<file path="src/rtl/muldiv_ctrl.sv">
// Sequential signed multiply (radix-2 Booth) / divide (restoring) controller.
// Optional abort input enabled by defining MULDIV_ABORT_EN.
module muldiv_ctrl (
    input  logic        clk,
    input  logic        reset,
`ifdef MULDIV_ABORT_EN
    input  logic        abort,
`endif
    input  logic        start_mult,
    input  logic        start_div,
    input  logic [31:0] op_a,
    input  logic [31:0] op_b,
    output logic        busy,
    output logic        done,
    output logic        div0,
    output logic [31:0] hi,
    output logic [31:0] lo,
    output logic        hi_we,
    output logic        lo_we
);

    typedef enum logic [1:0] {IDLE, MULT, DIV, FIN} state_t;

    state_t      state_q;
    logic [5:0]  cnt_q;
    logic [31:0] a_q;
    logic [32:0] acc_q;
    logic [31:0] q_q;
    logic        qm1_q;
    logic        qneg_q;
    logic        rneg_q;
    logic        busy_q, done_q, div0_q, hi_we_q, lo_we_q;
    logic [31:0] hi_q, lo_q;

    logic        abort_w;
    logic [31:0] abs_a, abs_b;
    logic [32:0] booth_d;
    logic [32:0] rem_sh, rem_diff;
    logic [31:0] quot_fix, rem_fix;

`ifdef MULDIV_ABORT_EN
    assign abort_w = abort;
`else
    assign abort_w = 1'b0;
`endif

    assign abs_a    = op_a[31] ? (32'd0 - op_a) : op_a;
    assign abs_b    = op_b[31] ? (32'd0 - op_b) : op_b;
    assign rem_sh   = {acc_q[31:0], q_q[31]};
    assign rem_diff = rem_sh - {1'b0, a_q};
    assign quot_fix = qneg_q ? (32'd0 - q_q) : q_q;
    assign rem_fix  = rneg_q ? (32'd0 - acc_q[31:0]) : acc_q[31:0];

    // Accumulator is one bit wider so -2^31 operands cannot overflow
    always_comb begin
        booth_d = acc_q;
        case ({q_q[0], qm1_q})
            2'b01:   booth_d = acc_q + {a_q[31], a_q};
            2'b10:   booth_d = acc_q - {a_q[31], a_q};
            default: booth_d = acc_q;
        endcase
    end

    always_ff @(posedge clk or negedge reset) begin
        if (!reset) begin
            state_q <= IDLE;
            cnt_q   <= '0;
            a_q     <= '0;
            acc_q   <= '0;
            q_q     <= '0;
            qm1_q   <= 1'b0;
            qneg_q  <= 1'b0;
            rneg_q  <= 1'b0;
            busy_q  <= 1'b0;
            done_q  <= 1'b0;
            div0_q  <= 1'b0;
            hi_we_q <= 1'b0;
            lo_we_q <= 1'b0;
            hi_q    <= '0;
            lo_q    <= '0;
        end else begin
            done_q  <= 1'b0;
            div0_q  <= 1'b0;
            hi_we_q <= 1'b0;
            lo_we_q <= 1'b0;
            unique case (state_q)
                IDLE: begin
                    if (start_mult) begin
                        a_q     <= op_a;
                        q_q     <= op_b;
                        acc_q   <= '0;
                        qm1_q   <= 1'b0;
                        cnt_q   <= '0;
                        busy_q  <= 1'b1;
                        state_q <= MULT;
                    end else if (start_div) begin
                        if (op_b == 32'd0) begin
                            div0_q <= 1'b1;
                        end else begin
                            a_q     <= abs_b;
                            q_q     <= abs_a;
                            acc_q   <= '0;
                            qneg_q  <= op_a[31] ^ op_b[31];
                            rneg_q  <= op_a[31];
                            cnt_q   <= '0;
                            busy_q  <= 1'b1;
                            state_q <= DIV;
                        end
                    end
                end
                MULT: begin
                    if (abort_w) begin
                        busy_q  <= 1'b0;
                        state_q <= IDLE;
                    end else if (cnt_q == 6'd32) begin
                        hi_q    <= acc_q[31:0];
                        lo_q    <= q_q;
                        done_q  <= 1'b1;
                        hi_we_q <= 1'b1;
                        lo_we_q <= 1'b1;
                        state_q <= FIN;
                    end else begin
                        acc_q <= {booth_d[32], booth_d[32:1]};
                        q_q   <= {booth_d[0], q_q[31:1]};
                        qm1_q <= q_q[0];
                        cnt_q <= cnt_q + 6'd1;
                    end
                end
                DIV: begin
                    if (abort_w) begin
                        busy_q  <= 1'b0;
                        state_q <= IDLE;
                    end else if (cnt_q == 6'd32) begin
                        hi_q    <= rem_fix;
                        lo_q    <= quot_fix;
                        done_q  <= 1'b1;
                        hi_we_q <= 1'b1;
                        lo_we_q <= 1'b1;
                        state_q <= FIN;
                    end else begin
                        if (!rem_diff[32]) begin
                            acc_q <= rem_diff;
                            q_q   <= {q_q[30:0], 1'b1};
                        end else begin
                            acc_q <= rem_sh;
                            q_q   <= {q_q[30:0], 1'b0};
                        end
                        cnt_q <= cnt_q + 6'd1;
                    end
                end
                FIN: begin
                    busy_q  <= 1'b0;
                    state_q <= IDLE;
                end
                default: state_q <= IDLE;
            endcase
        end
    end

    assign busy  = busy_q;
    assign done  = done_q;
    assign div0  = div0_q;
    assign hi    = hi_q;
    assign lo    = lo_q;
    assign hi_we = hi_we_q;
    assign lo_we = lo_we_q;

endmodule

</file>
<file path="config.mk">
export PLATFORM = asap7
export DESIGN_NAME = muldiv_ctrl
export DESIGN_NICKNAME = d
export VERILOG_FILES = /design/src/rtl/muldiv_ctrl.sv
export SDC_FILE = /design/constraint.sdc
export NUM_CORES = 1
export LEC_CHECK = 0
export ABC_AREA = 0
export BUFFER_PORTS_ARGS = -buffer_cell BUFx2_ASAP7_75t_R
export CORE_MARGIN = 1
export CORE_UTILIZATION = 35
export CORNER = TC
export CTS_CLUSTER_SIZE = 40
export DETAILED_ROUTE_END_ITERATION = 16
export SETUP_SLACK_MARGIN = 30.0
export SLEW_MARGIN = 10
export SYNTH_ARGS = -nofsm -noshare
export SYNTH_HDL_FRONTEND = slang
export SYNTH_SLANG_ARGS = --single-unit
</file>
<file path="constraint.sdc">
# times in ps, capacitances in fF
create_clock -name clk -period 700 [get_ports clk]
set_clock_uncertainty 5 [all_clocks]
set_input_delay 140 -clock clk [delete_from_list [all_inputs] [get_ports clk]]
set_output_delay 140 -clock clk [all_outputs]
set_load 5 [all_outputs]
</file>
==> impl.org, run 1 <==
** Floorplanning
- In this run the count of I/O pins placed on the die edge is 137.
- The initial utilization of the core area, before any placement, comes to between 30% and 40%.
- The floorplan has ~110 rows.
- From bottom edge to top edge, the die measures 30.5 um.
- Die Wd :: 30.5 um
- Area enclosed by the die boundary :: 928 um2
- After floorplanning, the core was sized to cover 805 um2.

** Job
- Across the run, the number of max-cap violations was 0.

** Place
- Number of input and output port buffers inserted :: 136
- Cell Area, Placed :: 301 um2
- At the end of routability-driven placement, the weighted congestion stood at 0.626.
- OpenSTA, run right after detailed placement, puts the worst setup slack at 25.2 ps.
- DPL Wire Length :: 6010 um

** Finish
- Area growth from synthesis to final layout :: 9.12%
- Registers take around 66 um2.
- 0 antenna diodes ended up in the layout.
- The filler cells instantiated in the layout total 4050.
- Net count of the finished layout :: roughly 2600
- Area of the multi-input gates :: 196 um2
- Share of layout cells above drive strength 1 :: between 30% and 40%
- Cell area after layout :: 309 um2

** Status
- The run finished with clean final reports.

** GRT
- Number of global-route vias before repair :: 20300
- Total grt overflow :: 0
- Largest net degree at the start of global routing :: 69
- Gr usage total :: between 10% and 20%
- The first global-routing pass estimated approximately 12000 um of wire.

** Timing
- Measured against its own limit, the worst slew margin works out to between 20 and 25%.
- Final number of hold-violating endpoints :: 0
- Based on the critical path, the design can be clocked at up to 1570 MHz.
- In the final timing run, aggregate negative setup slack is 0 ps.
- After layout, the worst setup slack is 64.6 ps.
- Final setup violation count :: 0
- Across all hold checks on the routed design, the worst slack comes to 55.0 ps.
- RSZ-0062 raised after global routing :: false
- The routed design could run at a clock period as short as 635 ps.
- The number of slew-limit violations in the final report was 0.
- Pin slew with the least headroom to its limit :: ~250 ps
- After layout, the worst path uses 90.8% of the clock period.

** Synthesis
- In the synthesized netlist the async set-or-reset flop fraction comes to 100%.
- Average size of a mapped cell :: 0.122 um2
- After technology mapping, the gate count stands at 2315.
- Cells taking the most area after synthesis :: DFFASRHQNx1, XNOR2x2, AO21x1
- After synthesis the cells add up to 284 um2.
- Post-synth top cells :: AO21x1, XNOR2x2, INVx1
- The most used flip-flop cell after synthesis is DFFASRHQNx1.
- Synthesis instantiated 40 different standard cells from the library.
- Total of warnings raised by yosys :: 1
- For this run, the register share of the synthesized area comes to approximately a quarter.
- Area share of the largest cell type after synthesis :: 23.4%
- Most common cell in the synthesized netlist :: AO21x1
- Synthesis inferred 175 register bits.
- The largest total area in the synthesized netlist belongs to DFFASRHQNx1.

** Detailed routing
- The routed design has just under 8000 um of wire.
- Number of violations reported at the end of detailed-routing iteration 0 :: 622
- DRC :: 0
- The routed design uses 818 um of M4 wire.
- Using the TritonRoute via totals, the vias-per-cell ratio works out to approximately 8.3.
- Count of vias placed by the detailed router :: 23200
- Top layer used by detailed routing :: M5
- In the final routing, the length of wire on M2 measures 2980 um.
- Once detail routing completed, the nets flagged for antenna violations numbered 0.
- Post-DR wirelength/cell :: 2.82 um
- Routed M3 length :: a little under 4000 um
- The first detailed-routing pass took 4 iterations.

** Worst setup path
- Arrival time of data at the critical path endpoint :: 694 ps
- Longest individual stage delay on the worst path :: ~80 ps
- For flop-to-flop paths, the worst setup slack is 65 ps.
- The endpoint identified for the worst register-to-register timing path is acc_q[6].
- Worst Setup End Kind :: flop
- Cell depth of the worst flop-to-flop path :: 15
- Data on the critical path is required at its endpoint by 758 ps.
- Worst reg2reg startpoint :: a_q[0]
- The worst setup path is of the reg -> reg kind.
- Among all stages on the critical path, the largest delay is contributed by DFFASRHQNx1.
- By instance count, the cell type seen most on the critical path is AO21x1.
- STA classifies the critical path startpoint as a flop.
- The critical path goes through INVx1 > AND2x2 > FAx1 > MAJx2 > OA211x2 > AO21x1 > AO21x1 > AO21x1 > OR4x1 > AND3x1 > BUFx3 > AND2x2 > XNOR2x2 > AO221x1 > OA21x2.
- Along the worst path, the maximum fanout reaches 23.

** Clock network
- Source-to-sink clock delay at the later pin of the worst-skew pair :: 89 ps
- The clock net in this run drives a total of 175 sinks.
- CTS tree :: done
- CTS Hold Bufs :: 0
- Clock-pin slew was measured on the worst setup and hold paths at 16 ps.
- Counting the buffers created by CTS gives 17.
- Once the clock tree was built, the setup fixing pass inserted 0 buffers.
- Post-CTS sizing :: 0
- Max clock buf depth :: 2
- Master cell of the clock root buffer :: BUFx8
- H-tree Lvls :: 4

** Pwr
- Leakage :: 0.229 uW
- Total power density per cell area :: 14000 nW/um2
- VDD sags by at most approximately 3.9 mV.

** Min path
- The worst hold path terminates at busy.
- Cell depth of the worst hold path :: 1
- The worst hold path begins at busy.
- The path class of the tightest hold or removal check is reg -> reg.
-- kinds of logic (layout without fill, tap and decap cells) --
kind of cell / count (synthesis) / in the layout / synth area share, %
DFF: 175 / 175 / 23.4
xor gates and xnor gates: 258 / 258 / 14.6
and+or+nand+nor: 781 / 781 / 25.2
buffers and inverters: 362 / 408 / 7.42
adders and majority gates: 38 / 38 / 1.81
AOI/OAI and AO/OA: 700 / 700 / 27.6
other: 1 / 175 / 0.0154
-- per-stage QoR --
| step | instances | power (uW) | utilization (%) |
|---|---|---|---|
| after CTS | 2798 | 4320 | 38.4 |
| after global placement | 2766 | 3950 | 37.4 |
| final | 2798 | 4340 | 38.4 |
| after global routing | 2798 | 4480 | 38.4 |
| after floorplan | 2489 | 3600 | - |
| after detailed placement | 2766 | 3980 | 37.4 |
-- worst max path at each step --
stage               startpoint   endpoint  slack, ps  cells past startpoint
global route            a_q[0]   acc_q[6]         49                     15
global placement       op_a[0]    q_q[31]         26                     13
floorplan              op_a[0]    q_q[31]         71                     13
detailed placement     op_a[0]    q_q[31]         25                     13
CTS                     a_q[0]  acc_q[13]         64                     15
finish                  a_q[0]   acc_q[6]         65                     15
-- registers in the layout, indices dropped and copies added, names as in the netlist --
name / cells
qm1_q: 1
rneg_q: 1
div0: 1
state_q: 2
busy: 1
cnt_q: 6
lo_we: 1
qneg_q: 1
lo: 32
acc_q: 33
a_q: 32
q_q: 32
hi: 32
-- critical path, delay by kind of cell, from the launching register on --
family          cells  cell delay [ps]
compound gates      6              198
simple gates        4              143
flops               1               80
buf+inv             2               73
fa+ha+maj           2               64
xor+xnor            1               28
-- cells in the final DEF (no fill, tap or decap), drive strengths merged, types with 4 or more instances in the layout --
cell       Yosys  final
AND2         180    180
AOI22          7      7
NAND3         12     12
MAJ           36     36
AO221         35     35
NAND2        160    160
XNOR2        213    213
BUF          177    208
OA21         139    139
AOI221         4      4
AND5          16     16
TIEHI          1    175
DFFASRHQN    175    175
XOR2          45     45
OA31           8      8
CKINVDC        0      7
AND4          60     60
OAI22         12     12
OR5           10     10
OA211         77     77
OR2           34     34
AOI21         72     72
AO32          24     24
OAI21         43     43
AO211          5      5
OR3          120    120
INV          185    193
AND3         105    105
NOR2          53     53
AO21         226    226
OA22          21     21
OR4           29     29
AO22          12     12
AOI211        10     10
-- layout make-up --
class                   count  area share, %
clock buffers              17           1.72
clock inverters            15           1.01
inverters                 185           2.62
multi-input cells        1777           63.4
flip-flops and latches    175           21.4
well taps                 263           2.48
tie cells                 175           2.47
repair buffers            191           4.87
-- routing by layer --
metal	global-route usage, %	up-vias
M7	0	-
M6	0	0
M5	1.71	0
M4	2.93	181
M3	20.9	1495
M2	23.3	13200
M1	-	8346
-- report_power, final --
part	total (uW)	internal, uW	switching [uW]
registers	609	396	213
logic	3400	1740	1650
clock network	335	177	158
total	4340	2320	2020
No activity file was read; power rests on OpenSTA's default activity.
==> run 2: changes to the inputs <==
CORE_ASPECT_RATIO = 1.25   (was unset)
==> run 2 against run 1 <==
  * First-iteration DRC count is 16% lower
  * Non-clock buffer count is 2 higher
  * Via count is 3.1% lower
  * Global-route usage is 0.21 points lower
  * Wire length is 1.5% lower
  * Critical endpoint is now acc_q[12]
==> impl.org, run 2 (synthesis gave the netlist of run 1 again) <==
** Status
- Result of the run :: finished clean

** Clock network
- Clock-pin slew was measured on the worst setup and hold paths at 16 ps.
- Post-CTS sizing :: 0
- Clock tree synthesis inserted a total of 17 buffers.
- CTS built an H-tree with a depth of 4.
- Master cell of the clock root buffer :: BUFx8
- The number of hold buffers added after CTS was 0.
- The clock reaches the later pin of the worst-skew pair after 87 ps.
- Sink Count :: 175
- The clock passes through at most 2 buffers.
- Post-CTS Setup Bufs :: 0
- CTS tree :: done

** Detailed routing
- Dividing the detail-routed via count by the number of cells gives between 7 and 8.
- In the routed design, unresolved DRC markers number 0.
- Post-route antenna net violation count :: 0
- After detailed routing, the average wire length per cell comes to 2.75 um.
- Count of vias placed by the detailed router :: 22500
- Before antenna repair, the detailed router went through 4 iterations.
- After detailed routing, the wire length on M2 is 2780 um.
- Number of violations reported at the end of detailed-routing iteration 0 :: 520
- Sum of M4 wire segment lengths after detailed routing :: 674 um
- Routed M3 length :: 4130 um
- The final layout contains routed wiring with a total length of 7780 um.

** Floorplanning
- Initial cell density of the core :: 35.4%
- Placeable core area :: 802 um2
- Area enclosed by the die boundary :: slightly above 900 um2
- Number of cell rows :: 117
- Overall die height :: 33.8 um
- Measured along the x axis, the die boundary spans 27.5 um.
- I/O pin cnt :: roughly 140

** Finish
- Final-layout fill cell count :: 3973
- Utilization after layout :: 38.8%
- acc_q holds more flip-flops than any other register.
- Net count of the finished layout :: 2594
- The finished cells cover 311 um2.
- Most frequent cells in the layout :: AO21x1, XNOR2x2, INVx1
- Area growth from synthesis to final layout :: 9.71%
- Number of antenna repair diodes :: 0
- Most frequent standard cell in the layout excluding fill and tap cells :: AO21x1
- Flip-flop count of the largest register after layout :: 33
- Share of layout cells above drive strength 1 :: 39.0%

** Worst setup path
- Top fanout value on the critical path :: 33
- Worst Setup End Kind :: flop
- Grouping stages by cell kind, the critical path spends the most delay in compound AO/OA/AOI/OAI gates.
- The critical path is of the reg -> reg type.
- The worst setup path is launched from a flop.
- Arrival time of data at the critical path endpoint :: 718 ps
- Worst Path Buf+Inv :: 2
- STA puts the critical path data required time at about 760 ps.
- The most numerous cell type found on the critical path is AO21x1.
- In this design, the stage delay of the slowest critical-path cell is between 90 and 100 ps.
- The critical path goes through INVx1 > AND2x2 > FAx1 > MAJx2 > OA211x2 > AO21x1 > AO21x1 > AO21x1 > OR4x1 > AND3x1 > BUFx6f > AND2x2 > XNOR2x2 > AO221x1 > OA21x2.
- For this design, the slowest cell found on the critical path is DFFASRHQNx1.

** Timing
- Setup violations remaining at the end of the flow were counted as 0.
- Hold timing on the final database bottoms out at a slack of between 50 and 60 ps.
- The number of hold violations in the final report was 0.
- Crit path time final :: 660 ps
- Fin crit share :: 94.2%
- In the final timing run, aggregate negative setup slack is 0 ps.
- Setup repair after global routing left no endpoint under its margin.
- The number of slew-limit violations in the final report came to 0.
- Max Fclk :: approximately 1500 MHz
- In this run the tightest slew margin relative to its limit is between 20% and 30%.
- Pin slew with the least headroom to its limit :: 235 ps

** Pwr
- Of the total power, the clock network draws under 10%.
- Internal power comes to 2320 uW.
- VDD sags by at most roughly 3.5 mV.
- Total power density per cell area :: 13900 nW/um2
- In this run, the combinational gates consume around four fifths of the power.
- In this run the power spent charging and discharging nets is 2010 uW.
- Sequential power share :: between 10% and 20%
- Net switching is between 40 and 50% of the power.
- Leakage :: 0.230 uW

** GRT
- Across every metal layer, demand over resource in global routing totals about a tenth.
- Entering global routing, the biggest net connects 63 pins.
- Number of global-route vias before repair :: between 20000 and 25000
- The first global-routing pass estimated about 12000 um of wire.
- For this run the aggregate overflow at the end of global routing stands at 0.

** Min path
- The path class of the tightest hold or removal check is in -> async.

** Place
- Number of input and output port buffers inserted :: 136
- DPL Wire Length :: approximately 6000 um
- Cell Area, Placed :: 302 um2
- Routability-driven placement finished with a final weighted congestion of 0.630.

** Job
- Maxcap violations :: 0
## run 2: power groups by stage
stage               registers [uW]  clock network [uW]  logic, uW
global placement               612                   0       3340
detailed placement             615                   0       3360
finish                         612                 336       3390
floorplan                      482                   0       3120
CTS                            609                 340       3370
global route                   622                 351       3510
## run 2: worst paths after layout
path                              to  slack [ps]  startpoint  depth (start not counted)
max                        acc_q[12]          40      a_q[0]                         15
min                            hi[5]          50       reset                          1
max reg2reg                acc_q[12]          40      a_q[0]                         15
min reg2reg                acc_q[32]          58   acc_q[32]                          1
max in group asynchronous    q_q[26]         496       reset                          2
min in group clk           acc_q[32]          58   acc_q[32]                          1
## run 2: per-stage QoR
stage / worst slack, ps / total power (uW) / cells
finish: 40.5 / 4330 / 2829
global route: 35.6 / 4480 / 2829
CTS: 52.7 / 4320 / 2827
detailed placement: 22.1 / 3980 / 2796
global placement: 27.3 / 3950 / 2796
floorplan: 71.4 / 3600 / 2489
## run 2: cell type report
cell class	count	area, um2	area share [%]
Tap cell	293	8.54	2.75
Inverter	185	8.12	2.61
Clock inverter	13	3.41	1.10
Timing Repair Buffer	193	15.4	4.95
Sequential cell	175	66.3	21.3
Multi-Input combinational cell	1777	196	63.0
Tie cell	175	7.65	2.46
Clock buffer	18	5.48	1.76
## run 2: layer usage
layer  global-route usage (%)  part of all wire [%]
M7                      0.191                  0.22
M6                    0.00662                     0
M5                       1.85                   2.2
M4                       2.93                   8.7
M3                       22.0                    53
M2                       20.6                    36
==> run 3: changes to the inputs <==
PLACE_DENSITY_LB_ADDON = 0.2   (was unset)
==> run 3 against run 2 <==
  * Final cell count is essentially flat
  * Sequential cell count stayed put
  * Register-to-register slack gained 11 ps
  * Sequential power decreased by 0.7%
  * Total power up 0.76%
  * Clock power up 2%
  * Critical endpoint is now acc_q[6]
  * Largest cell class unchanged
==> impl.org, run 3 (synthesis gave the netlist of run 1 again) <==
** Place
- In this run the tool buffered the top-level ports with 136 buffer cells.
- DPL Wire Length :: just over 6000 um
- Gp weighted congestion :: 0.585

** Detailed routing
- The first detailed-routing pass took 4 iterations.
- For this run, design rule violations remaining after detail routing come to 0.
- The routed layout has 22500 vias.
- Summed over all layers, the routed wires come to 8070 um.
- Using the TritonRoute via totals, the vias-per-cell ratio works out to 7.96.
- Post-route antenna net violation count :: 0
- Post-DR wirelength/cell :: about 2.9 um
- Number of violations reported at the end of detailed-routing iteration 0 :: slightly below 400

** Finish
- Number of antenna repair diodes :: 0
- The register with the most flip-flops in the layout has 33 of them.
- The final layout contains about 2600 nets.
- Most frequent cells in the layout :: AO21x1, XNOR2x2, INVx1
- Counting flops per register, the top entry is acc_q.
- Cells with a size suffix above 1 make up 39.1% of the layout.
- The library cell used most frequently in the layout, excluding fill and tap cells, is AO21x1.
- Area growth from synthesis to final layout :: 9.73%
- Final-layout fill cell count :: about 4000

** GRT
- Gr usage total :: 10.3%
- Entering global routing, the biggest net connects 93 pins.
- The number of global-route vias before repair was 20100.
- The first global-routing pass estimated ~12000 um of wire.
- For this run the aggregate overflow at the end of global routing stands at 0.

** Pwr
- Maximum resistive drop on vdd :: 3.49 mV
- Total power density per cell area :: between 10000 and 15000 nW/um2
- In this run the static leakage power is 0.231 uW.

** Floorplanning
- The die is 33.8 um tall.
- The die covers just over 900 um2.
- From left edge to right edge, the die measures 27.5 um.
- Once the floorplan was initialized, standard cells occupied 35.4% of the core.
- During I/O placement, the number of pins put on the boundary was 137.
- The core region is roughly 800 um2.
- Number of cell rows :: 117

** Timing
- RSZ-0062 raised after global routing :: false
- The number of slew-limit violations in the final report came to 0.
- Crit path time final :: approximately 650 ps
- Derived from the worst setup path, the maximum achievable clock frequency is 1540 MHz.
- The number of hold violations in the final report was 0.
- Setup violations remaining at the end of the flow were counted as 0.
- In the finished design, the share of the clock period the worst path needs comes to 92.6%.
- Adding up every negative setup slack in the final design gives 0 ps.
- At the pin with the least slew margin, the transition time is 237 ps.
- Hold is met by 48.6 ps.
- Worst slew margin relative to its limit :: 25.9%

** Worst setup path
- Data arrives at the worst endpoint at 708 ps.
- The largest single stage delay on the critical path is 92 ps.
- Cell Chain, Critical Path :: INVx1 > AND2x2 > FAx1 > MAJx2 > OA211x2 > AO21x1 > AO21x1 > AO21x1 > OR4x1 > AND3x1 > BUFx6f > AND2x2 > XNOR2x2 > AO221x1 > OA21x2
- The slowest stage of the critical path is the DFFASRHQNx1 cell.
- Worst Setup End Kind :: flop
- Of all nets on the critical path, the largest fanout is 33.
- In this design, the critical path's most frequently occurring cell is AO21x1.
- STA classifies the critical path startpoint as a flop.
- STA puts the critical path data required time at approximately 760 ps.
- Type of the worst setup path :: reg -> reg

** Clock network
- The number of hold buffers added after CTS was 0.
- Source-to-sink clock delay at the later pin of the worst-skew pair :: 88 ps
- CTS tree :: done
- Post-CTS repair changed the size of 0 cells.
- Post-CTS Setup Bufs :: 0
- Inserted Clock Buffers :: 17
- Sink Count :: 175
- Clock tree synthesis selected as its root buffer the cell BUFx8.
- CTS clk-pin slew, worst paths :: 16 ps
- CTS built an H-tree with a depth of 4.
- Max clock buf depth :: 2

** Min path
- The min-delay analysis places its worst path in the category in -> async.

** Job
- Maxcap violations :: 0

** Status
- The flow ran to the end, and the final reports show no timing, DRC or antenna violations.
run 3: changes by cell type in the layout (fill, tap and decap cells not counted), sizes merged:
cell	before	now
INV	189	193
CKINVDC	9	6
BUF	211	212
run 3: path summary, 6_finish.rpt:
path | to | cells past startpoint | start | slack, ps
worst min-delay path | hi[2] | 1 | reset | 49
max in group asynchronous | hi[21] | 3 | reset | 466
worst max-delay path | acc_q[6] | 15 | a_q[0] | 52
worst min register to register | busy | 1 | busy | 55
min in group clk | busy | 1 | busy | 55
worst max register to register | acc_q[6] | 15 | a_q[0] | 52
run 3: per-layer routing:
layer  share of wire (%)  routed length, um  global-route usage (%)  vias up
M1                     -                  -                       -     8352
M2                    37               3010                    22.2    12900
M3                    53               4260                    22.6     1164
M4                   8.2                661                    2.86      115
M5                   1.8                146                    1.87        2
M6                     0                  0                       0        0
M7                     0                  0                       0        -
run 3: final cells by class:
cell class                      instances  area [um2]  area share [%]
Clock inverter                         14        3.00           0.965
Tap cell                              293        8.54            2.75
Sequential cell                       175        66.3            21.3
Clock buffer                           18        5.38            1.73
Timing Repair Buffer                  194        16.0            5.13
Inverter                              185        8.12            2.61
Multi-Input combinational cell       1777         196            63.0
Tie cell                              175        7.65            2.46
run 3: report_power, final:
part           leakage, uW  total, uW  internal (uW)  switching [uW]
combinational        0.192       3420           1750            1670
sequential          0.0285        608            396             212
clock               0.0111        342            181             162
run 3: critical path: cells and delay by family, from the launching register on:
| kind | cells | cell delay (ps) |
|---|---|---|
| xor+xnor | 1 | 28 |
| simple gates | 4 | 144 |
| compound gates | 6 | 196 |
| flops | 1 | 92 |
| fa+ha+maj | 2 | 63 |
| buf+inv | 2 | 68 |
run 3: stage by stage:
stage          total power [uW]  utilization, %  worst slack, ps  instances  cell area, um2
2_1_floorplan              3600               -             71.4       2489             291
3_3_place_gp               3980            37.7             38.8       2798             302
3_5_place_dp               4000            37.7             32.7       2798             302
4_1_cts                    4350            38.8             66.2       2830             311
5_1_grt                    4520            38.8             40.6       2831             311
6_report                   4370            38.8             51.9       2831             311
